This design was run with modified .lib files in place of the original ASAP7 PDK's. Gate delays, capacitances and power were changed (see the excerpt below), so these are not the results of the original ASAP7. The PDK's .lef, .gds and wire RC files are unchanged.

[config.mk]
export PLATFORM = asap7
export DESIGN_NAME = regfile_wb_arbiter
export DESIGN_NICKNAME = d
export VERILOG_FILES = /design/src/rtl/regfile_pkg.sv /design/src/rtl/regfile_wb_arbiter_rr_picker.sv /design/src/rtl/regfile_wb_arbiter.sv
export SDC_FILE = /design/constraint.sdc
export NUM_CORES = 1
export LEC_CHECK = 0
export BUFFER_PORTS_ARGS = -buffer_cell BUFx4_ASAP7_75t_R
export CAP_MARGIN = 5
export CORE_MARGIN = 1
export CORE_UTILIZATION = 53
export CORNER = TC
export DETAILED_ROUTE_END_ITERATION = 10
export PLACE_DENSITY_LB_ADDON = 0.3
export SYNTH_ARGS = -nofsm -noshare
export SYNTH_HDL_FRONTEND = slang
export SYNTH_SLANG_ARGS = --single-unit
export TC_NLDM_LIB_FILES = /design/modified/asap7sc7p5t_AO_RVT_TT_nldm_211120.lib /design/modified/asap7sc7p5t_INVBUF_RVT_TT_nldm_220122.lib /design/modified/asap7sc7p5t_OA_RVT_TT_nldm_211120.lib /design/modified/asap7sc7p5t_SIMPLE_RVT_TT_nldm_211120.lib /design/modified/asap7sc7p5t_SEQ_RVT_TT_nldm_220123.lib
[constraint.sdc]
# times in ps, capacitances in fF
create_clock -name clk -period 850 [get_ports clk]
set_clock_uncertainty 20 [all_clocks]
set_input_delay 42.5 -clock clk [delete_from_list [all_inputs] [get_ports clk]]
set_output_delay 42.5 -clock clk [all_outputs]
set_load 1 [all_outputs]
[src/rtl/regfile_pkg.sv]
// Shared register-file constants used by the writeback arbiter and its users.
package regfile_pkg;

  localparam int unsigned DEFAULT_NUM_REGS   = 32;
  localparam int unsigned REG_ADDR_W         = $clog2(DEFAULT_NUM_REGS);
  localparam int unsigned DEFAULT_DATA_WIDTH = 32;
  localparam int unsigned DEFAULT_NUM_REQ    = 3;

  // Architectural zero register; writes to it are swallowed.
  localparam int unsigned REG_ZERO = 0;

endpackage

[src/rtl/regfile_wb_arbiter_rr_picker.sv]
// Combinational picker: first set request at or after start_i, wrapping modulo N.
module rr_picker #(
  parameter int unsigned N    = 3,
  parameter int unsigned IdxW = $clog2(N)
) (
  input  logic [N-1:0]    req_i,
  input  logic [IdxW-1:0] start_i,
  output logic [N-1:0]    gnt_o,
  output logic [IdxW-1:0] idx_o
);

  logic            found;
  logic [IdxW:0]   cand;

  // Scan N candidates starting at start_i; the first valid one wins.
  always_comb begin
    gnt_o = '0;
    idx_o = '0;
    found = 1'b0;
    cand  = '0;
    for (int unsigned off = 0; off < N; off++) begin
      cand = {1'b0, start_i} + (IdxW + 1)'(off);
      if (cand >= (IdxW + 1)'(N)) begin
        cand = cand - (IdxW + 1)'(N);
      end
      if (!found && req_i[cand[IdxW-1:0]]) begin
        found                 = 1'b1;
        idx_o                 = cand[IdxW-1:0];
        gnt_o[cand[IdxW-1:0]] = 1'b1;
      end
    end
  end

endmodule

[src/rtl/regfile_wb_arbiter.sv]
// Writeback arbiter: shares the register-file write port among NUM_REQ requesters.
// Build option: define REGFILE_WB_RR_EN for round-robin; otherwise fixed priority (index 0 first).
module regfile_wb_arbiter
  import regfile_pkg::*;
#(
  parameter int unsigned NUM_REQ             = DEFAULT_NUM_REQ,
  parameter int unsigned NUMBER_OF_REGISTERS = DEFAULT_NUM_REGS,
  parameter int unsigned DATA_WIDTH          = DEFAULT_DATA_WIDTH,
  parameter int unsigned CNT_WIDTH           = 16
) (
  input  logic                                        clk,
  input  logic                                        rst_n,
  input  logic [NUM_REQ-1:0]                          req_valid_i,
  output logic [NUM_REQ-1:0]                          req_ready_o,
  input  logic [NUM_REQ*$clog2(NUMBER_OF_REGISTERS)-1:0] req_addr_i,
  input  logic [NUM_REQ*DATA_WIDTH-1:0]               req_data_i,
  output logic                                        wr_en_o,
  output logic [$clog2(NUMBER_OF_REGISTERS)-1:0]      wr_addr_o,
  output logic [DATA_WIDTH-1:0]                       wr_data_o,
  output logic                                        wb_stall_o,
  output logic [CNT_WIDTH-1:0]                        conflict_cnt_o,
  input  logic                                        conflict_clr_i
);

  localparam int unsigned AW   = $clog2(NUMBER_OF_REGISTERS);
  localparam int unsigned IdxW = $clog2(NUM_REQ);

  logic [NUM_REQ-1:0]    gnt;
  logic [IdxW-1:0]       idx;
  logic [IdxW-1:0]       start;
  logic                  hs;
  logic [AW-1:0]         win_addr;
  logic [DATA_WIDTH-1:0] win_data;
  logic                  multi;

  logic                  wr_en_q, wr_en_d;
  logic [AW-1:0]         wr_addr_q, wr_addr_d;
  logic [DATA_WIDTH-1:0] wr_data_q, wr_data_d;
  logic [CNT_WIDTH-1:0]  cnt_q, cnt_d;

  rr_picker #(
    .N    (NUM_REQ),
    .IdxW (IdxW)
  ) u_picker (
    .req_i   (req_valid_i),
    .start_i (start),
    .gnt_o   (gnt),
    .idx_o   (idx)
  );

`ifdef REGFILE_WB_RR_EN
  logic [IdxW-1:0] ptr_q, ptr_d;

  // Pointer moves just past the winner after every grant, including x0 grants.
  always_comb begin
    ptr_d = ptr_q;
    if (hs) begin
      ptr_d = (idx == IdxW'(NUM_REQ - 1)) ? '0 : idx + IdxW'(1);
    end
  end

  // Round-robin pointer register.
  always_ff @(posedge clk or negedge rst_n) begin
    if (!rst_n) begin
      ptr_q <= '0;
    end else begin
      ptr_q <= ptr_d;
    end
  end

  assign start = ptr_q;
`else
  assign start = '0;
`endif

  // Handshake, grant gating during reset, and stall/contention detection.
  always_comb begin
    req_ready_o = rst_n ? gnt : '0;
    hs          = |req_ready_o;
    wb_stall_o  = rst_n & (|(req_valid_i & ~gnt));
    win_addr    = req_addr_i[int'(idx) * AW +: AW];
    win_data    = req_data_i[int'(idx) * DATA_WIDTH +: DATA_WIDTH];
    // Two or more bits set iff clearing the lowest set bit leaves something.
    multi       = |(req_valid_i & (req_valid_i - NUM_REQ'(1)));
  end

  // Next state of the write stage and the saturating contention counter.
  always_comb begin
    wr_en_d   = hs && (win_addr != AW'(REG_ZERO));
    wr_addr_d = hs ? win_addr : wr_addr_q;
    wr_data_d = hs ? win_data : wr_data_q;
    cnt_d     = cnt_q;
    if (conflict_clr_i) begin
      cnt_d = '0;
    end else if (multi && (cnt_q != '1)) begin
      cnt_d = cnt_q + CNT_WIDTH'(1);
    end
  end

  // Registered write port and counter; reset drops any accepted-but-undriven write.
  always_ff @(posedge clk or negedge rst_n) begin
    if (!rst_n) begin
      wr_en_q   <= 1'b0;
      wr_addr_q <= '0;
      wr_data_q <= '0;
      cnt_q     <= '0;
    end else begin
      wr_en_q   <= wr_en_d;
      wr_addr_q <= wr_addr_d;
      wr_data_q <= wr_data_d;
      cnt_q     <= cnt_d;
    end
  end

  assign wr_en_o        = wr_en_q;
  assign wr_addr_o      = wr_addr_q;
  assign wr_data_o      = wr_data_q;
  assign conflict_cnt_o = cnt_q;

endmodule

[asap7_excerpts/config.mk]
# Some lines of asap7/config.mk
# The design's config.mk overrides what is set with ?=.
export DONT_USE_CELLS          = *x1p*_ASAP7* *xp*_ASAP7*
export DONT_USE_CELLS          += SDF* ICG*
export IO_PLACER_H             ?= M4
export IO_PLACER_V             ?= M5
export MIN_ROUTING_LAYER       ?= M2
export MIN_CLK_ROUTING_LAYER   ?= M4
export MAX_ROUTING_LAYER       ?= M7
[asap7_excerpts/tech.lef]
# Some lines of asap7/lef/asap7_tech_1x_201209.lef
LAYER M1
  TYPE ROUTING ;
  DIRECTION VERTICAL ;
  PITCH 0.036 ;
  WIDTH 0.018 ;
END M1
LAYER M2
  TYPE ROUTING ;
  DIRECTION HORIZONTAL ;
  WIDTH 0.018 ;
  PITCH 0.045 0.036 ;
END M2
LAYER M3
  TYPE ROUTING ;
  DIRECTION VERTICAL ;
  PITCH 0.036 ;
  WIDTH 0.018 ;
END M3
LAYER M4
  TYPE ROUTING ;
  DIRECTION HORIZONTAL ;
  PITCH 0.048 ;
  WIDTH 0.024 ;
END M4
LAYER M5
  TYPE ROUTING ;
  DIRECTION VERTICAL ;
  PITCH 0.048 ;
  WIDTH 0.024 ;
END M5
LAYER M6
  TYPE ROUTING ;
  DIRECTION HORIZONTAL ;
  PITCH 0.064 ;
  WIDTH 0.032 ;
END M6
LAYER M7
  TYPE ROUTING ;
  DIRECTION VERTICAL ;
  PITCH 0.064 ;
  WIDTH 0.032 ;
  TYPE ROUTING ;
  DIRECTION VERTICAL ;
END M7
# Some lines of asap7/lef/asap7sc7p5t_28_R_1x_220121a.lef
SITE asap7sc7p5t
  CLASS CORE ;
  SIZE 0.054 BY 0.270 ;
END asap7sc7p5t
[asap7_excerpts/setRC.tcl]
# Some lines of asap7/setRC.tcl
# kohm/um and fF/um, for estimates until the routed wires are extracted.
set_layer_rc -layer M2 -resistance 4.62311E-02 -capacitance 1.84542E-01
set_layer_rc -layer M3 -resistance 3.63251E-02 -capacitance 1.53955E-01
set_layer_rc -layer M4 -resistance 2.03083E-02 -capacitance 1.89434E-01
set_layer_rc -layer M5 -resistance 1.93005E-02 -capacitance 1.71593E-01
set_layer_rc -layer M6 -resistance 1.18619E-02 -capacitance 1.76146E-01
set_layer_rc -layer M7 -resistance 1.25311E-02 -capacitance 1.47030E-01
set_wire_rc -signal -resistance 3.23151E-02 -capacitance 1.73323E-01
set_wire_rc -clock -resistance 5.13971E-02 -capacitance 1.44549E-01
[asap7_excerpts/modified/cells.lib]
/* modified .lib (not the original values) */
/* An excerpt, not the whole library; the values are the modified ones that the flow read. Cells:
   for some kinds of gate, the type with the most instances after synthesis of the first run. Some
   cells of the worst setup path after synthesis of the first run are included. Some of that path's
   arcs have their delay table, with only the index points near the path's slews and loads. The
   other tables are samples, cut to their first index points. Units and nominal conditions, the same
   in each file, are given once. Everything else is left out. */
/* /design/modified/asap7sc7p5t_AO_RVT_TT_nldm_211120.lib (modified) */
library (asap7sc7p5t_AO_RVT_TT_nldm_211120) {
  delay_model : table_lookup;
  capacitive_load_unit (1,ff);
  leakage_power_unit : "1pW";
  time_unit : "1ps";
  voltage_unit : "1V";
  nom_voltage : 0.7;
  lu_table_template (delay_template_7x7_x1) {
    variable_1 : input_net_transition;
    variable_2 : total_output_net_capacitance;
  }
  power_lut_template (power_template_7x7_x1) {
    variable_1 : input_transition_time;
    variable_2 : total_output_net_capacitance;
  }
  cell (AO21x1_ASAP7_75t_R) {
    area : 0.08748;
    leakage_power () {
      value : 114.053;
    }
    pin (Y) {
      direction : output;
      function : "(A1 * A2) + (B)";
      timing () {
        related_pin : "A1";
        timing_sense : positive_unate;
        timing_type : combinational;
        cell_rise (delay_template_7x7_x1) {
          index_1 ("5, 10, 20");
          index_2 ("0.72, 1.44, 2.88");
          values ( \
            "20.8673, 24.9631, 32.4054", \
            "22.2539, 26.3476, 33.7832", \
            "24.8009, 28.8989, 36.3496" \
          );
        }
      }
      internal_power () {
        related_pin : "B";
        when : "(!A1 * !A2)";
        rise_power (power_template_7x7_x1) {
          index_1 ("5, 10, 20");
          index_2 ("0.72, 1.44");
          values ( \
            "0.101072, 0.105126", \
            "0.096912, 0.100737", \
            "0.092836, 0.0960597" \
          );
        }
      }
    }
    pin (A1) {
      direction : input;
      capacitance : 0.500422;
    }
    pin (A2) {
      direction : input;
      capacitance : 0.513018;
    }
    pin (B) {
      direction : input;
      capacitance : 0.513663;
    }
  }
}
/* /design/modified/asap7sc7p5t_INVBUF_RVT_TT_nldm_220122.lib (modified) */
library (asap7sc7p5t_INVBUF_RVT_TT_nldm_211120) {
  lu_table_template (delay_template_7x7_x1) {
    variable_1 : input_net_transition;
    variable_2 : total_output_net_capacitance;
  }
  cell (BUFx2_ASAP7_75t_R) {
    area : 0.0729;
    leakage_power () {
      value : 92.7697;
    }
    pin (Y) {
      direction : output;
      function : "A";
    }
    pin (A) {
      direction : input;
      capacitance : 0.571679;
    }
  }
  cell (BUFx6f_ASAP7_75t_R) {
    area : 0.1458;
    pin (Y) {
      direction : output;
      function : "A";
      timing () {
        related_pin : "A";
        timing_sense : positive_unate;
        timing_type : combinational;
        cell_fall (delay_template_7x7_x1) {
          index_1 ("10, 20, 40");
          index_2 ("2.88, 5.76, 11.52");
          values ( \
            "22.1073, 24.9202, 29.6295", \
            "26.5755, 29.3486, 34.0584", \
            "34.0921, 37.0029, 41.8762" \
          );
        }
      }
    }
    pin (A) {
      direction : input;
      capacitance : 1.28707;
    }
  }
  cell (INVx1_ASAP7_75t_R) {
    area : 0.04374;
    leakage_power () {
      value : 29.1605;
    }
    pin (Y) {
      direction : output;
      function : "!A";
      timing () {
        related_pin : "A";
        timing_sense : negative_unate;
        timing_type : combinational;
        cell_rise (delay_template_7x7_x1) {
          index_1 ("5, 10, 20");
          index_2 ("0.72, 1.44");
          values ( \
            "12.3638, 17.6158", \
            "15.5719, 20.7925", \
            "20.7518, 27.3308" \
          );
        }
      }
    }
    pin (A) {
      direction : input;
      capacitance : 0.756312;
    }
  }
}
/* /design/modified/asap7sc7p5t_OA_RVT_TT_nldm_211120.lib (modified) */
library (asap7sc7p5t_OA_RVT_TT_nldm_211120) {
  lu_table_template (delay_template_7x7_x1) {
    variable_1 : input_net_transition;
    variable_2 : total_output_net_capacitance;
  }
  power_lut_template (power_template_7x7_x1) {
    variable_1 : input_transition_time;
    variable_2 : total_output_net_capacitance;
  }
  cell (OA211x2_ASAP7_75t_R) {
    area : 0.11664;
    leakage_power () {
      value : 76.0541;
    }
    pin (Y) {
      direction : output;
      function : "(A1 * B * C) + (A2 * B * C)";
      internal_power () {
        related_pin : "C";
        when : "(!A1 * A2 * B)";
        rise_power (power_template_7x7_x1) {
          index_1 ("5, 10, 20");
          index_2 ("1.44, 2.88");
          values ( \
            "0.178802, 0.184675", \
            "0.176929, 0.182935", \
            "0.175595, 0.18114" \
          );
        }
      }
    }
    pin (A1) {
      direction : input;
      capacitance : 0.639401;
    }
    pin (A2) {
      direction : input;
      capacitance : 0.677149;
    }
    pin (B) {
      direction : input;
      capacitance : 0.515894;
    }
    pin (C) {
      direction : input;
      capacitance : 0.529835;
    }
  }
  cell (OAI21x1_ASAP7_75t_R) {
    area : 0.11664;
    pin (Y) {
      direction : output;
      function : "(!A1 * !A2) + (!B)";
      timing () {
        related_pin : "A2";
        timing_sense : negative_unate;
        timing_type : combinational;
        cell_rise (delay_template_7x7_x1) {
          index_1 ("20, 40");
          index_2 ("5.76, 11.52");
          values ( \
            "53.1183, 87.8352", \
            "61.4559, 96.4601" \
          );
        }
      }
    }
    pin (A1) {
      direction : input;
      capacitance : 1.45724;
    }
    pin (A2) {
      direction : input;
      capacitance : 1.24777;
    }
    pin (B) {
      direction : input;
      capacitance : 1.6384;
    }
  }
}
/* /design/modified/asap7sc7p5t_SIMPLE_RVT_TT_nldm_211120.lib (modified) */
library (asap7sc7p5t_SIMPLE_RVT_TT_nldm_211120) {
  lu_table_template (delay_template_7x7_x1) {
    variable_1 : input_net_transition;
    variable_2 : total_output_net_capacitance;
  }
  cell (AND3x1_ASAP7_75t_R) {
    area : 0.08748;
    leakage_power () {
      value : 98.7448;
    }
    pin (Y) {
      direction : output;
      function : "(A * B * C)";
    }
    pin (A) {
      direction : input;
      capacitance : 0.648731;
    }
    pin (B) {
      direction : input;
      capacitance : 0.608317;
    }
    pin (C) {
      direction : input;
      capacitance : 0.607519;
    }
  }
  cell (AND3x2_ASAP7_75t_R) {
    area : 0.10206;
    pin (Y) {
      direction : output;
      function : "(A * B * C)";
      timing () {
        related_pin : "B";
        timing_sense : positive_unate;
        timing_type : combinational;
        cell_rise (delay_template_7x7_x1) {
          index_1 ("10, 20");
          index_2 ("1.44, 2.88, 5.76");
          values ( \
            "37.7773, 43.2777, 52.4057", \
            "40.7949, 46.2718, 55.3918" \
          );
        }
      }
    }
    pin (A) {
      direction : input;
      capacitance : 0.649504;
    }
    pin (B) {
      direction : input;
      capacitance : 0.605886;
    }
    pin (C) {
      direction : input;
      capacitance : 0.642525;
    }
  }
  cell (MAJx2_ASAP7_75t_R) {
    area : 0.13122;
    leakage_power () {
      value : 117.985;
    }
    pin (Y) {
      direction : output;
      function : "(A * B) + (A * C) + (B * C)";
      timing () {
        related_pin : "A";
        timing_sense : positive_unate;
        timing_type : combinational;
        cell_rise (delay_template_7x7_x1) {
          index_1 ("5, 10, 20");
          index_2 ("1.44, 2.88");
          values ( \
            "40.124, 47.2438", \
            "42.8553, 49.961", \
            "48.8445, 55.9224" \
          );
        }
      }
    }
    pin (A) {
      direction : input;
      capacitance : 0.60957;
    }
    pin (B) {
      direction : input;
      capacitance : 1.15026;
    }
    pin (C) {
      direction : input;
      capacitance : 0.97819;
    }
  }
  cell (NAND2x1_ASAP7_75t_R) {
    area : 0.08748;
    leakage_power () {
      value : 47.4425;
    }
    pin (Y) {
      direction : output;
      function : "(!A) + (!B)";
      timing () {
        related_pin : "A";
        timing_sense : negative_unate;
        timing_type : combinational;
        cell_rise (delay_template_7x7_x1) {
          index_1 ("5, 10, 20");
          index_2 ("0.72, 1.44");
          values ( \
            "13.6978, 17.6105", \
            "15.9621, 20.0033", \
            "20.7909, 24.7559" \
          );
        }
      }
    }
    pin (A) {
      direction : input;
      capacitance : 1.30704;
    }
    pin (B) {
      direction : input;
      capacitance : 1.30724;
    }
  }
  cell (NOR2x1_ASAP7_75t_R) {
    area : 0.08748;
    leakage_power () {
      value : 67.2915;
    }
    pin (Y) {
      direction : output;
      function : "(!A * !B)";
      timing () {
        related_pin : "A";
        timing_sense : negative_unate;
        timing_type : combinational;
        cell_rise (delay_template_7x7_x1) {
          index_1 ("5, 10, 20");
          index_2 ("0.72, 1.44");
          values ( \
            "10.3507, 13.4797", \
            "12.0276, 15.1813", \
            "14.69, 18.1993" \
          );
        }
      }
    }
    pin (A) {
      direction : input;
      capacitance : 1.16158;
    }
    pin (B) {
      direction : input;
      capacitance : 1.17993;
    }
  }
  cell (OR3x1_ASAP7_75t_R) {
    area : 0.08748;
    leakage_power () {
      value : 59.2719;
    }
    pin (Y) {
      direction : output;
      function : "(A) + (B) + (C)";
      timing () {
        related_pin : "C";
        timing_sense : positive_unate;
        timing_type : combinational;
        cell_rise (delay_template_7x7_x1) {
          index_1 ("10, 20, 40");
          index_2 ("0.72, 1.44");
          values ( \
            "17.6153, 21.0749", \
            "21.0685, 24.4796", \
            "26.0095, 29.4657" \
          );
        }
      }
    }
    pin (A) {
      direction : input;
      capacitance : 0.656575;
    }
    pin (B) {
      direction : input;
      capacitance : 0.613899;
    }
    pin (C) {
      direction : input;
      capacitance : 0.614216;
    }
  }
  cell (OR5x1_ASAP7_75t_R) {
    area : 0.11664;
    pin (Y) {
      direction : output;
      function : "(A) + (B) + (C) + (D) + (E)";
      timing () {
        related_pin : "E";
        timing_sense : positive_unate;
        timing_type : combinational;
        cell_fall (delay_template_7x7_x1) {
          index_1 ("10, 20");
          index_2 ("1.44, 2.88, 5.76");
          values ( \
            "56.1561, 64.1706, 77.2179", \
            "58.235, 66.2429, 79.2881" \
          );
        }
      }
    }
    pin (A) {
      direction : input;
      capacitance : 0.573494;
    }
    pin (B) {
      direction : input;
      capacitance : 0.52133;
    }
    pin (C) {
      direction : input;
      capacitance : 0.519487;
    }
    pin (D) {
      direction : input;
      capacitance : 0.520186;
    }
    pin (E) {
      direction : input;
      capacitance : 0.561598;
    }
  }
  cell (TIEHIx1_ASAP7_75t_R) {
    area : 0.04374;
    leakage_power () {
      value : 0.42088;
    }
    pin (H) {
      direction : output;
      function : "1";
    }
  }
  cell (XNOR2x2_ASAP7_75t_R) {
    area : 0.16038;
    leakage_power () {
      value : 184.499;
    }
    pin (Y) {
      direction : output;
      function : "(A * B) + (!A * !B)";
      timing () {
        related_pin : "A";
        timing_sense : positive_unate;
        timing_type : combinational;
        when : "B";
        cell_rise (delay_template_7x7_x1) {
          index_1 ("5, 10");
          index_2 ("1.44, 2.88, 5.76");
          values ( \
            "27.4832, 32.1214, 40.0867", \
            "28.9323, 33.5699, 41.5367" \
          );
        }
      }
    }
    pin (A) {
      direction : input;
      capacitance : 0.914296;
    }
    pin (B) {
      direction : input;
      capacitance : 0.883927;
    }
  }
}
/* /design/modified/asap7sc7p5t_SEQ_RVT_TT_nldm_220123.lib (modified) */
library (asap7sc7p5t_SEQ_RVT_TT_nldm_220123) {
  lu_table_template (delay_template_7x7) {
    variable_1 : input_net_transition;
    variable_2 : total_output_net_capacitance;
  }
  power_lut_template (passive_power_template_7x1) {
    variable_1 : input_transition_time;
  }
  cell (DFFASRHQNx1_ASAP7_75t_R) {
    area : 0.37908;
    leakage_power () {
      value : 297.212;
    }
    pin (QN) {
      direction : output;
      function : "IQN";
      timing () {
        related_pin : "CLK";
        timing_sense : non_unate;
        timing_type : rising_edge;
        cell_fall (delay_template_7x7) {
          index_1 ("5, 10");
          index_2 ("1.44, 2.88, 5.76");
          values ( \
            "105.221, 121.661, 145.968", \
            "108.343, 124.791, 149.098" \
          );
        }
      }
    }
    pin (CLK) {
      direction : input;
      capacitance : 0.444383;
      internal_power () {
        when : "(!D * !RESETN * !SETN * !QN)";
        rise_power (passive_power_template_7x1) {
          index_1 ("5, 10, 20");
          values ( \
            "0.261674, 0.258826, 0.254043" \
          );
        }
      }
    }
    pin (D) {
      direction : input;
      capacitance : 0.539212;
    }
    pin (RESETN) {
      direction : input;
      capacitance : 0.710198;
    }
    pin (SETN) {
      direction : input;
      capacitance : 1.03627;
    }
    ff (IQN,IQNN) {
      clear : "!SETN";
      clocked_on : "CLK";
      next_state : "!D";
      preset : "!RESETN";
    }
  }
}
Results with the modified .lib:
**Word level (Yosys, flattened, before mapping)**

Index checks and enable logic that the tools add are counted.

- Flip-flop bits (word level): 54
- Input bits: 117
- Output and inout bits: 58
- Word-level logic and storage cells: 35

- Add/sub/neg operators: 2
- Multipliers: 1
- Equality and inequality tests: 1
- Shifts and indexed selects: 2
- Mux-type cells: 10
- Bitwise operators: 4
- Reductions and logical operators: 11

Operator list:

| kind | number |
|---|---|
| 96-bit by 8-bit indexed part select with 32-bit output | 1 |
| 16-bit 2-to-1 mux | 2 |
| 16-bit by 1-bit adder with 16-bit output, second input constant | 1 |
| 16-bit inequality test, second input constant | 1 |
| 15-bit by 6-bit indexed part select with 5-bit output | 1 |
| 3-bit OR reduction | 3 |
| 3-bit bitwise AND | 2 |
| 3-bit 2-to-1 mux | 2 |
| 2-bit by 3-bit multiplier with 5-bit output, second input constant | 1 |
| 5-bit nonzero test | 1 |
| 1-bit logical AND | 4 |
| 1-bit 2-to-1 mux | 4 |
| 2-bit 2-to-1 mux | 2 |
| 3-bit NOT | 1 |
| 3-bit by 1-bit subtractor with 3-bit output, second input constant | 1 |
| 1-bit zero test | 2 |
| 2-bit nonzero test | 1 |
| 1-bit bitwise AND | 1 |

**Depth between registers and ports, before layout**

Gate-level depths: netlist of the first run.

- Depth in word-level cells: 11
- Gate-level depth with buffers: 7
- Mapped depth without buffers: 5

**Hierarchy**

Synthesis of the first run repeated with hierarchy kept, for this count alone.

- Cells, all modules: 383
- Area total of the unflattened synthesis: 49.849 um2

By module, submodules not included:

| module | times used | cells each | area an instance (um2) | sequential area each (um2) |
|---|---|---|---|---|
| regfile_wb_arbiter | 1 | 369 | 48.478 | 20.470 |
| rr_picker | 1 | 14 | 1.371 | 0.000 |

**Worst setup path after synthesis of the first run**

No wires, ideal clock.

- Kind: flip-flop to flip-flop
- Start point: register cnt_q[0] (netlist: conflict_cnt_o[0])
- End point: register cnt_q[14] (netlist: conflict_cnt_o[14])
- Library setup time: 42.0 ps
- Arrival time: 482.6 ps
- Data required time: 788.0 ps
- Slack: 305.4 ps
- Cell stages (with the launch flop): 8
- Buffers on the path: 2
- Period minus slack after synthesis: 544.6 ps
- Cell sequence: DFFASRHQNx1 OR5x1 BUFx6f OR5x1 OAI21x1 BUFx6f OR3x1 AND3x2

- Longest elaborated chain between the ends: 3
- Elaborated cells on any way between the ends: 6
- Those cells by class: add/sub (1); eq/ne (1); mux (2); reduce/logical (2)

Ends and longest elaborated chain:

| element | RTL line | RTL |
|---|---|---|
| start: declaration | regfile_wb_arbiter.sv:39 | `logic [CNT_WIDTH-1:0] cnt_q, cnt_d;` |
| start signal: assignment | regfile_wb_arbiter.sv:111 | `cnt_q <= cnt_d;` |
| 16-bit by 1-bit adder with 16-bit output or 16-bit inequality test (tied branches) | regfile_wb_arbiter.sv:96, regfile_wb_arbiter.sv:95 |  |
| 16-bit 2-to-1 mux or 1-bit logical AND (tied branches) | regfile_wb_arbiter.sv:95 | `end else if (multi && (cnt_q != '1)) begin` |
| 16-bit 2-to-1 mux or 2-bit nonzero test (tied branches) | - |  |

Parallel ways exist; a longest one is shown, timed or not. The select of a mux whose other input is x is not followed.
A chain may end at the register's enable or synchronous reset.

**Worst setup path after layout of the first run**

- Start point: register cnt_q[0] (netlist: conflict_cnt_o[0])
- End point: register cnt_q[9] (netlist: conflict_cnt_o[9])

The elaborated chain is that of the path after synthesis.

**The excerpt's cells in the synthesized netlist of the first run**

Cells by type:

| cell type | number | total area (um2) |
|---|---|---|
| AO21x1 | 71 | 6.211 |
| INVx1 | 58 | 2.537 |
| DFFASRHQNx1 | 54 | 20.470 |
| OR3x1 | 44 | 3.849 |
| AND3x1 | 41 | 3.587 |
| OA211x2 | 38 | 4.432 |
| BUFx2 | 32 | 2.333 |
| OAI21x1 | 12 | 1.400 |
| NOR2x1 | 9 | 0.787 |
| OR5x1 | 3 | 0.350 |
| BUFx6f | 2 | 0.292 |
| XNOR2x2 | 1 | 0.160 |
| MAJx2 | 1 | 0.131 |
| AND3x2 | 1 | 0.102 |
| NAND2x1 | 1 | 0.087 |
| TIEHIx1 | 1 | 0.044 |
| types not in the excerpt (12) | 33 | 4.010 |
| all cells | 402 | 50.782 |

**Slew, load and delay along the worst setup path after synthesis of the first run**

No wires, ideal clock.

- Kind: flip-flop to flip-flop
- Launch clock arrival: 0.0 ps

Arc by arc:

| cell type | timing arc | edge in and out | input transition (ps) | output load (fF) | arc delay (ps) |
|---|---|---|---|---|---|
| DFFASRHQNx1 | CLK -> QN | rise -> fall | 0.0 | 4.78 | 134.6 |
| OR5x1 | A -> Y | fall -> fall | 91.0 | 1.29 | 65.5 |
| BUFx6f | A -> Y | fall -> fall | 23.9 | 5.57 | 30.7 |
| OR5x1 | E -> Y | fall -> fall | 14.2 | 2.01 | 60.2 |
| OAI21x1 | A2 -> Y | fall -> rise | 29.4 | 9.56 | 80.0 |
| BUFx6f | A -> Y | rise -> rise | 139.0 | 9.24 | 54.5 |
| OR3x1 | C -> Y | rise -> rise | 26.6 | 0.61 | 22.2 |
| AND3x2 | B -> Y | rise -> rise | 11.9 | 0.54 | 34.9 |

- Arrival time: 482.6 ps
- Data required time: 788.0 ps
- Slack: 305.4 ps

Results with the modified .lib:
==> results of run 1 <==
sequential cells by signal, indices dropped and copies added, names as in the netlist:
name	count
conflict_cnt_o	16
wr_addr_o	5
wr_data_o	32
wr_en_o	1
power groups by stage:
stage	sequential, mW	clock, mW	combinational [mW]
2_1_floorplan	0.0676	0	0.0383
3_3_place_gp	0.0678	0	0.0696
3_5_place_dp	0.0680	0	0.0703
4_1_cts	0.0660	0.0429	0.0719
5_1_grt	0.0664	0.0450	0.0752
6_report	0.0660	0.0426	0.0719
layer usage:
| metal | GRT usage, % | vias up | share of wire (%) |
|---|---|---|---|
| M7 | 0 | - | 0 |
| M6 | 0 | 0 | 0 |
| M4 | 5.23 | 123 | 15 |
| M1 | - | 1785 | - |
| M5 | 5.96 | 2 | 9.1 |
| M2 | 22.7 | 2355 | 28 |
| M3 | 24.2 | 416 | 48 |
cell families (layout without fill, tap and decap cells):
kind of cell | Yosys count | after routing
other cells | 1 | 54
simple gates | 117 | 117
compound gates | 136 | 136
flops | 54 | 54
xor+xnor | 1 | 1
buf+inv | 92 | 261
fa+ha+maj | 1 | 1
worst max-delay path, cell delays in order (launching register included):
cell	delay, ps
DFFASRHQNx1	171
OR5x1	92
OR5x1	70
OAI21x1	96
BUFx3	67
OR3x1	31
AND3x1	34
per-stage QoR:
stage / cell area, µm² / hold slack (ps) / worst slack (ps) / utilization [%]
floorplan: 53.1 / -15.8 / 305 / -
detailed placement: 70.7 / 34.0 / 249 / 77.0
finish: 73.0 / 14.1 / 240 / 79.4
global route: 73.0 / 11.2 / 229 / 79.4
global placement: 70.7 / 36.9 / 264 / 77.0
CTS: 72.9 / 0.150 / 243 / 79.4
cell usage after synthesis, drive strengths merged:
| library cell | number | area [µm²] |
|---|---|---|
| AO21 | 71 | 6.21 |
| INV | 58 | 2.54 |
| DFFASRHQN | 54 | 20.5 |
| OR3 | 45 | 3.95 |
| AND3 | 42 | 3.69 |
| OA211 | 38 | 4.43 |
| BUF | 34 | 2.62 |
| OAI21 | 12 | 1.40 |
| NOR2 | 9 | 0.787 |
| OR2 | 9 | 0.816 |
| AND2 | 6 | 0.525 |
| AOI211 | 6 | 1.05 |
| OA21 | 3 | 0.306 |
| OR5 | 3 | 0.350 |
| AOI21 | 2 | 0.233 |
| OAI22 | 2 | 0.292 |
| AOI221 | 1 | 0.204 |
| MAJ | 1 | 0.131 |
| NAND2 | 1 | 0.0875 |
| NOR3 | 1 | 0.160 |
| OA31 | 1 | 0.219 |
| OR4 | 1 | 0.102 |
| TIEHI | 1 | 0.0437 |
| XNOR2 | 1 | 0.160 |
how the worst min path moves through the flow:
| stage | startpoint | end | slack, ps | depth (start not counted) |
|---|---|---|---|---|
| after floorplan | rst_n | conflict_cnt_o[0] | -16 | 0 |
| after global placement | rst_n | wr_addr_o[3] | 37 | 1 |
| after detailed placement | rst_n | wr_addr_o[3] | 34 | 1 |
| after CTS | rst_n | wr_addr_o[3] | 0.2 | 4 |
| after global routing | req_addr_i[12] | wr_addr_o[2] | 11 | 4 |
| final | req_addr_i[2] | wr_addr_o[2] | 14 | 4 |
area by class of cell:
type | instances | area [µm²] | share of cell area, %
clock buffer | 6 | 0.802 | 1.10
multi-input combinational | 255 | 25.1 | 34.4
timing repair buffer | 195 | 19.5 | 26.7
clock inverter | 2 | 0.160 | 0.220
inverter | 58 | 2.57 | 3.52
tap | 70 | 2.04 | 2.80
sequential | 54 | 20.5 | 28.1
tie | 54 | 2.36 | 3.24
==> metrics.txt, run 1 <==
P_sw=0.0578 mW; Post-Syn Area=50.8 µm²; GRT Total Usage=11.8%; WL M2=375 µm; cell count after placement=670; Max VDD drop=1090 µV; Final Net Count=740; Unique masters post-synth=28; final total power=0.180 mW; final-report setup violation count=0; Power Dens Cells=2470 nW/µm²; placer congestion estimate=0.557; Vias=4,681; status=completed; post-route ant nets=0; I/O pin count=175; WL/cell=1.92 µm; IO Port Bufs=174; M4 wire len=198 µm; Max Root-Sink Buffers=2; Clock power frac=around a quarter; die width=11.8 µm; Rel. slew slack=18.9%; diode count=0; fin crit period=610 ps; worst slew pin tran=roughly 260 ps; post-synthesis sequential area ratio=40.3%; critical path startpoint=conflict_cnt_o[0]; CP Capture Point=conflict_cnt_o[9]; proportion of layout cells with a drive suffix above 1=42.6%; via-per-instance ratio=6.74; Cells after Synth=402; Worst R2R End=conflict_cnt_o[9]; grt ovf=0; crit start category=flip-flop; largest net degree at the start of global routing=55; Post-DP HPWL=1020 µm; most common cell after layout, fill and taps aside=BUFx4; post-synthesis simple-gate area fraction=between 20% and 30%; first-pass GRT wire length=2130 µm; Register-to-Register Path Depth=6; Switching Fraction=32.0%; ratio of final minimum period to clock period=71.8%; Fill cells=470; Post-CTS Setup Repair Bufs=0; worst min path class=in -> reg; Worst EP required=just under 900 ps; # DRC=0; endpoints failing hold=0; Die Area=roughly 140 µm²; M3 routed WL=roughly 640 µm; total leakage power=approximately 44 nW; largest family of logic cells by synthesized area=compound AO/OA/AOI/OAI gates; Yosys Warn Count=1; vias in the first global route=4,717; XOR/XNOR share of the synthesized area=less than 1%; Avg Cell Area, Syn=0.126 µm²; area grow syn2layout=43.7%; r2r setup slk=240 ps; Int Pwr=0.123 mW; Placeable Area=roughly 90 µm²; Worst-path clk slew=around 60 ps; Critical Path AT=around 640 ps; Critical R2R Launch=conflict_cnt_o[0]; Post-Route WL=about 1300 µm; area fraction in compound gates after synthesis=between 20% and 30%; Initial Util=55.3%; max-cap viol count=0; Worst-Skew Late Latency=77 ps; Iter 0 DRT Violations=139; Combinational Power Share=around 40%; Root Driver=BUFx2; Fmax achieved=1640 MHz; Core Rows=35; clock tree sinks=54; Adder-Cell Fraction of Synth Area=0.258%; die height=between 10 and 15 µm; final cell count without fillers=slightly below 700; setup TNS=0 ps; # hold bufs at CTS=15; Max FO, Critical Path=12; Flop pwr share=36.6%; Worst Setup End Kind=flip-flop; RSZ-0062 raised after global routing=false; TritonCTS Buffers=5; Seq cells post-synth=54; TritonRoute pass-1 iters=4; commonest non-fill, non-tap cells in the layout=BUFx4 (174), AO21x1 (71), INVx1 (56); H-Tree Depth=2; critical path class=reg -> reg; Slew Limit Fails=0; CTS tree=done
(Power assumes the default switching activity.)
==> run 2, diff against run 1 <==
--- a/config.mk
+++ b/config.mk
@@ -8,7 +8,7 @@
 export BUFFER_PORTS_ARGS = -buffer_cell BUFx4_ASAP7_75t_R
 export CAP_MARGIN = 5
 export CORE_MARGIN = 1
-export CORE_UTILIZATION = 53
+export CORE_UTILIZATION = 45
 export CORNER = TC
 export DETAILED_ROUTE_END_ITERATION = 10
 export PLACE_DENSITY_LB_ADDON = 0.3
==> constraint.sdc (replaced) <==
# times in ps, capacitances in fF
create_clock -name clk -period 510 [get_ports clk]
set_clock_uncertainty 20 [all_clocks]
set_input_delay 25.5 -clock clk [delete_from_list [all_inputs] [get_ports clk]]
set_output_delay 25.5 -clock clk [all_outputs]
set_load 1 [all_outputs]
Results with the modified .lib:
==> metrics.txt, run 2 (synthesis results as in run 1) <==
final-report setup violation count=0 (unchanged); Register-to-Register Path Depth=6 (unchanged); Power Dens Cells=3870 nW/µm² (was 2470 nW/µm²); M4 wire len=165 µm (was 198 µm); Die Area=159 µm² (was 139 µm²); proportion of layout cells with a drive suffix above 1=45.6% (was 42.6%); first-pass GRT wire length=2240 µm (was 2130 µm); Post-DP HPWL=1090 µm (was 1020 µm); r2r setup slk=11 ps (was 240 ps); Hold Path Depth=4 (unchanged); Post-CTS Setup Repair Bufs=0 (unchanged); most common cell after layout, fill and taps aside=BUFx4 (unchanged); Worst R2R End=conflict_cnt_o[6] (was conflict_cnt_o[9]); Hold Startpoint=req_addr_i[4] (was req_addr_i[2]); WL/cell=1.93 µm (was 1.92 µm); area grow syn2layout=49.0% (was 43.7%); crit path buf inv count=1 (unchanged); Final Net Count=774 (was 740); I/O pin count=175 (unchanged); die width=12.6 µm (was 11.8 µm); Worst EP required=538 ps (was 878 ps); status=completed (unchanged); critical path class=reg -> reg (unchanged); Critical Path AT=527 ps (was 638 ps); total leakage power=46.3 nW (was 43.8 nW); Max FO, Critical Path=10 (was 12); GRT Total Usage=10.7% (was 11.8%); Vias=4,836 (was 4,681); Slowest cell on crit path=DFFASRHQNx1 (unchanged); max-cap viol count=0 (unchanged); H-Tree Depth=2 (unchanged); WL M2=444 µm (was 375 µm); Worst-Skew Late Latency=79 ps (was 77 ps); Post-Route WL=1420 µm (was 1330 µm); Worst-path clk slew=60 ps (about the same); highest metal used=M5; post-route ant nets=0 (unchanged); Slew Limit Fails=0 (unchanged); endpoints failing hold=0 (unchanged); TritonRoute pass-1 iters=4 (unchanged); RSZ-0062 raised after global routing=false (unchanged); Core Rows=39 (was 35); # DRC=0 (unchanged); Max VDD drop=2210 µV (was 1090 µV); die height=12.6 µm (was 11.8 µm); final total power=0.293 mW (was 0.180 mW); IO Port Bufs=174 (unchanged); grt ovf=0 (unchanged); Fill cells=627 (was 470); fin crit period=499 ps (was 610 ps); max reg flops=32 (unchanged); Rel. slew slack=30.7% (was 18.9%); Max Root-Sink Buffers=2 (unchanged); Placeable Area=111 µm² (was 91.9 µm²); largest net degree at the start of global routing=39 (was 55); TritonCTS Buffers=5 (unchanged); Hold Path Sink=wr_en_o (was wr_addr_o[2]); worst slew pin tran=222 ps (was 259 ps); Critical R2R Launch=conflict_cnt_o[2] (was conflict_cnt_o[0]); M3 routed WL=687 µm (was 638 µm); final design utilization=67.9% (was 79.4%); clock tree sinks=54 (unchanged); Worst Setup End Kind=flip-flop (unchanged); Most common cell on crit path=OR5x1 (unchanged); Iter 0 DRT Violations=74 (was 139); CTS tree=done (unchanged); Hold Slack=1.64 ps (was 14.1 ps); CP top delay family=simple AND/OR/NAND/NOR gates (unchanged); Crit path largest cell delay=141 ps (was 171 ps); CP Cell Sequence=OR5x1 -> OR5x1 -> OAI21x1 -> BUFx3 -> OR2x2 -> AND3x1 (was OR5x1 -> OR5x1 -> OAI21x1 -> BUFx3 -> OR3x1 -> AND3x1); Fmax achieved=2010 MHz (was 1640 MHz); Root Driver=BUFx2 (unchanged); vias in the first global route=4,764 (was 4,717); placer congestion estimate=0.545 (was 0.557); diode count=0 (unchanged); via-per-instance ratio=6.57 (was 6.74); crit start category=flip-flop (unchanged); commonest non-fill, non-tap cells in the layout=BUFx4 (174), AO21x1 (71), INVx1 (56) (unchanged); ratio of final minimum period to clock period=97.8% (was 71.8%); worst min path class=in -> reg (unchanged); Initial Util=45.6% (was 55.3%)
run 2: changes by cell type in the layout (fill, tap and decap cells not counted), sizes merged:
cell / change
BUF: +34
run 2: per-layer routing:
metal | track usage (%) | up-vias
M1 | - | 1853
M2 | 21.2 | 2484
M3 | 21.4 | 374
M4 | 4.66 | 125
M5 | 5.53 | 0
M6 | 0 | 0
M7 | 0 | -
run 2: tightest hold or removal path, delay by kind of cell:
family | cells | cell delay, ps
compound gates | 3 | 87
buf+inv | 1 | 28
run 2: power breakdown:
| part | total, mW | switching [mW] | internal, mW |
|---|---|---|---|
| logic | 0.125 | 0.0518 | 0.0735 |
| registers | 0.109 | 0.00535 | 0.104 |
| clock network | 0.0580 | 0.0401 | 0.0179 |
run 2: how the worst max path moves through the flow:
stage,startpoint,endpoint,cells past startpoint
CTS,conflict_cnt_o[2],conflict_cnt_o[6],6
detailed placement,conflict_cnt_o[2],conflict_cnt_o[6],6
floorplan,conflict_cnt_o[0],conflict_cnt_o[14],7
finish,conflict_cnt_o[2],conflict_cnt_o[6],6
global route,conflict_cnt_o[2],conflict_cnt_o[6],6
global placement,conflict_cnt_o[2],conflict_cnt_o[6],6
run 2: area by class of cell:
class | count | area (µm²) | area share (%)
Clock inverter | 2 | 0.160 | 0.212
Tie cell | 54 | 2.36 | 3.12
Sequential cell | 54 | 20.5 | 27.1
Clock buffer | 6 | 0.539 | 0.713
Tap cell | 78 | 2.27 | 3.01
Multi-Input combinational cell | 255 | 25.1 | 33.2
Timing Repair Buffer | 229 | 22.2 | 29.3
Inverter | 58 | 2.57 | 3.39
run 2: repair_timing:
action                    CTS  global route
resized for setup           0             0
hold endpoints to repair   65             2
hold buffers               29             2
run 2: stage by stage:
step / cells / setup WS, ps / TNS (ps) / area (µm²)
3_3_place_gp: 697 / 31.6 / 0 / 72.7
2_1_floorplan: 455 / -34.2 / -210 / 53.1
4_1_cts: 734 / 12.4 / 0 / 75.5
5_1_grt: 736 / 2.27 / 0 / 75.7
6_report: 736 / 11.3 / 0 / 75.7
3_5_place_dp: 697 / 22.2 / 0 / 72.7
==> run 3, diff against run 2 <==
--- a/config.mk
+++ b/config.mk
@@ -8,7 +8,7 @@
 export BUFFER_PORTS_ARGS = -buffer_cell BUFx4_ASAP7_75t_R
 export CAP_MARGIN = 5
 export CORE_MARGIN = 1
-export CORE_UTILIZATION = 45
+export CORE_UTILIZATION = 30
 export CORNER = TC
 export DETAILED_ROUTE_END_ITERATION = 10
 export PLACE_DENSITY_LB_ADDON = 0.3
Results with the modified .lib:
==> metrics.txt, run 3 (synthesis results as in run 1) <==
GRT Total Usage=7.96% (was 10.7%); critical path startpoint=conflict_cnt_o[2] (unchanged); via-per-instance ratio=6.53 (was 6.57); RSZ-0062 raised after global routing=false (unchanged); Worst R2R End=conflict_cnt_o[12] (was conflict_cnt_o[6]); post-route ant nets=0 (unchanged); TritonRoute pass-1 iters=4 (unchanged); Max FO, Critical Path=8 (was 10); M4 wire len=206 µm (was 165 µm); Core Rows=47 (was 39); area grow syn2layout=48.2% (was 49.0%); ratio of final minimum period to clock period=90.4% (was 97.8%); Hold Startpoint=req_addr_i[2] (was req_addr_i[4]); M3 routed WL=663 µm (was 687 µm); # DRC=0 (unchanged); die width=15.0 µm (was 12.6 µm); Rel. slew slack=31.2% (was 30.7%); Critical Path AT=485 ps (was 527 ps); Worst EP required=534 ps (was 538 ps); Max Root-Sink Buffers=2 (unchanged); Post-DP HPWL=1170 µm (was 1090 µm); endpoints failing hold=0 (unchanged); Register-to-Register Path Depth=6 (unchanged); vias in the first global route=4,730 (was 4,764); Hold Path Depth=4 (unchanged); register area=20.5 µm² (unchanged); Fill cells=859 (was 627); Worst-Skew Late Latency=75 ps (was 79 ps); WL/cell=2.01 µm (was 1.93 µm); H-Tree Depth=2 (unchanged); Hold Path Sink=wr_addr_o[2] (was wr_en_o); Die Area=225 µm² (was 159 µm²); die height=15.0 µm (was 12.6 µm); Post-DP Area=73.0 µm² (was 72.7 µm²); Power Dens Cells=3870 nW/µm² (about the same); post-cts resize count=0 (unchanged); Root Driver=BUFx4 (was BUFx2); largest net degree at the start of global routing=44 (was 39); Initial Util=30.9% (was 45.6%); max reg flops=32 (unchanged); Placeable Area=164 µm² (was 111 µm²); total leakage power=45.6 nW (was 46.3 nW); Worst-path clk slew=35 ps (was 60 ps); critical path class=reg -> reg (unchanged); Final Net Count=763 (was 774); commonest non-fill, non-tap cells in the layout=BUFx4 (179), AO21x1 (71), INVx1 (56) (was BUFx4 (174), AO21x1 (71), INVx1 (56)); r2r setup slk=49 ps (was 11 ps); Fmax achieved=2170 MHz (was 2010 MHz); first-pass GRT wire length=2330 µm (was 2240 µm); worst slew pin tran=220 ps (was 222 ps); Vias=4,833 (was 4,836); Iter 0 DRT Violations=106 (was 74); Max VDD drop=1240 µV (was 2210 µV); Worst Setup End Kind=flip-flop (unchanged); placer congestion estimate=0.589 (was 0.545); proportion of layout cells with a drive suffix above 1=44.6% (was 45.6%); WL M2=511 µm (was 444 µm); Critical R2R Launch=conflict_cnt_o[2] (unchanged); max-cap viol count=0 (unchanged); TritonCTS Buffers=5 (unchanged); fin crit period=461 ps (was 499 ps); diode count=0 (unchanged); most common cell after layout, fill and taps aside=BUFx4 (unchanged); IO Port Bufs=174 (unchanged); area of the multi-input gates=25.1 µm² (unchanged); final-report setup violation count=0 (unchanged); Final Cell Area=75.2 µm² (was 75.7 µm²); crit start category=flip-flop (unchanged); final design utilization=45.8% (was 67.9%); CTS tree=done (unchanged); grt ovf=0 (unchanged); Post-Route WL=1490 µm (was 1420 µm); Slew Limit Fails=0 (unchanged); I/O pin count=175 (unchanged); worst min path class=in -> reg (unchanged); clock tree sinks=54 (unchanged); status=completed (unchanged)
==> run 3: changes by cell type in the layout (fill, tap and decap cells not counted) <==
cell and delta:
BUFx3 -2, INVx3 -1, BUFx8 -1, INVx4 -1, BUFx4 +5, BUFx2 -12
==> run 3: where the power goes <==
group | total [mW] | switching, mW | internal, mW
combinational | 0.124 | 0.0519 | 0.0718
sequential | 0.110 | 0.00556 | 0.104
clock | 0.0579 | 0.0368 | 0.0211
==> run 3: metrics by stage <==
step | setup TNS (ps) | hold slack, ps | power, mW | worst slack (ps) | std cells
after detailed placement | 0 | 3.65 | 0.234 | 30.1 | 711
after global routing | 0 | 1.29 | 0.302 | 38.4 | 740
final | 0 | 4.39 | 0.291 | 49.2 | 740
after floorplan | -210 | -32.8 | 0.176 | -34.2 | 455
after global placement | 0 | 3.44 | 0.233 | 36.4 | 711
after CTS | 0 | 0.279 | 0.293 | 50.6 | 739
==> run 3: layout make-up <==
type	count	area share [%]
tie	54	3.14
clock buffer	7	0.872
sequential	54	27.2
tap	94	3.64
inverter	58	3.41
timing repair buffer	218	28.4
multi-input combinational	255	33.4
==> run 3: worst max-delay path, stage by stage (launching register included) <==
cell and delay (ps):
DFFASRHQNx1 131, OR5x1 65, OR5x1 65, OAI21x1 31
BUFx3 44, OR3x1 29, OA211x2 43
==> run 3: metal layers <==
layer | GRT usage, % | part of all wire, %
M2 | 16.2 | 34
M3 | 14.9 | 45
M4 | 4.71 | 14
M5 | 3.53 | 7.1
M6 | 0 | 0
M7 | 0 | 0
==> run 3: what timing repair did <==
item,CTS,global route
setup endpoints to repair,0,0
setup buffers,0,0
hold buffers,21,1
hold endpoints to repair,66,1
==> run 3: how the worst max path moves through the flow <==
stage,slack (ps),end
after detailed placement,30,wr_data_o[7]
after global routing,38,conflict_cnt_o[12]
after floorplan,-34,conflict_cnt_o[14]
after CTS,51,conflict_cnt_o[12]
final,49,conflict_cnt_o[12]
after global placement,36,wr_data_o[8]
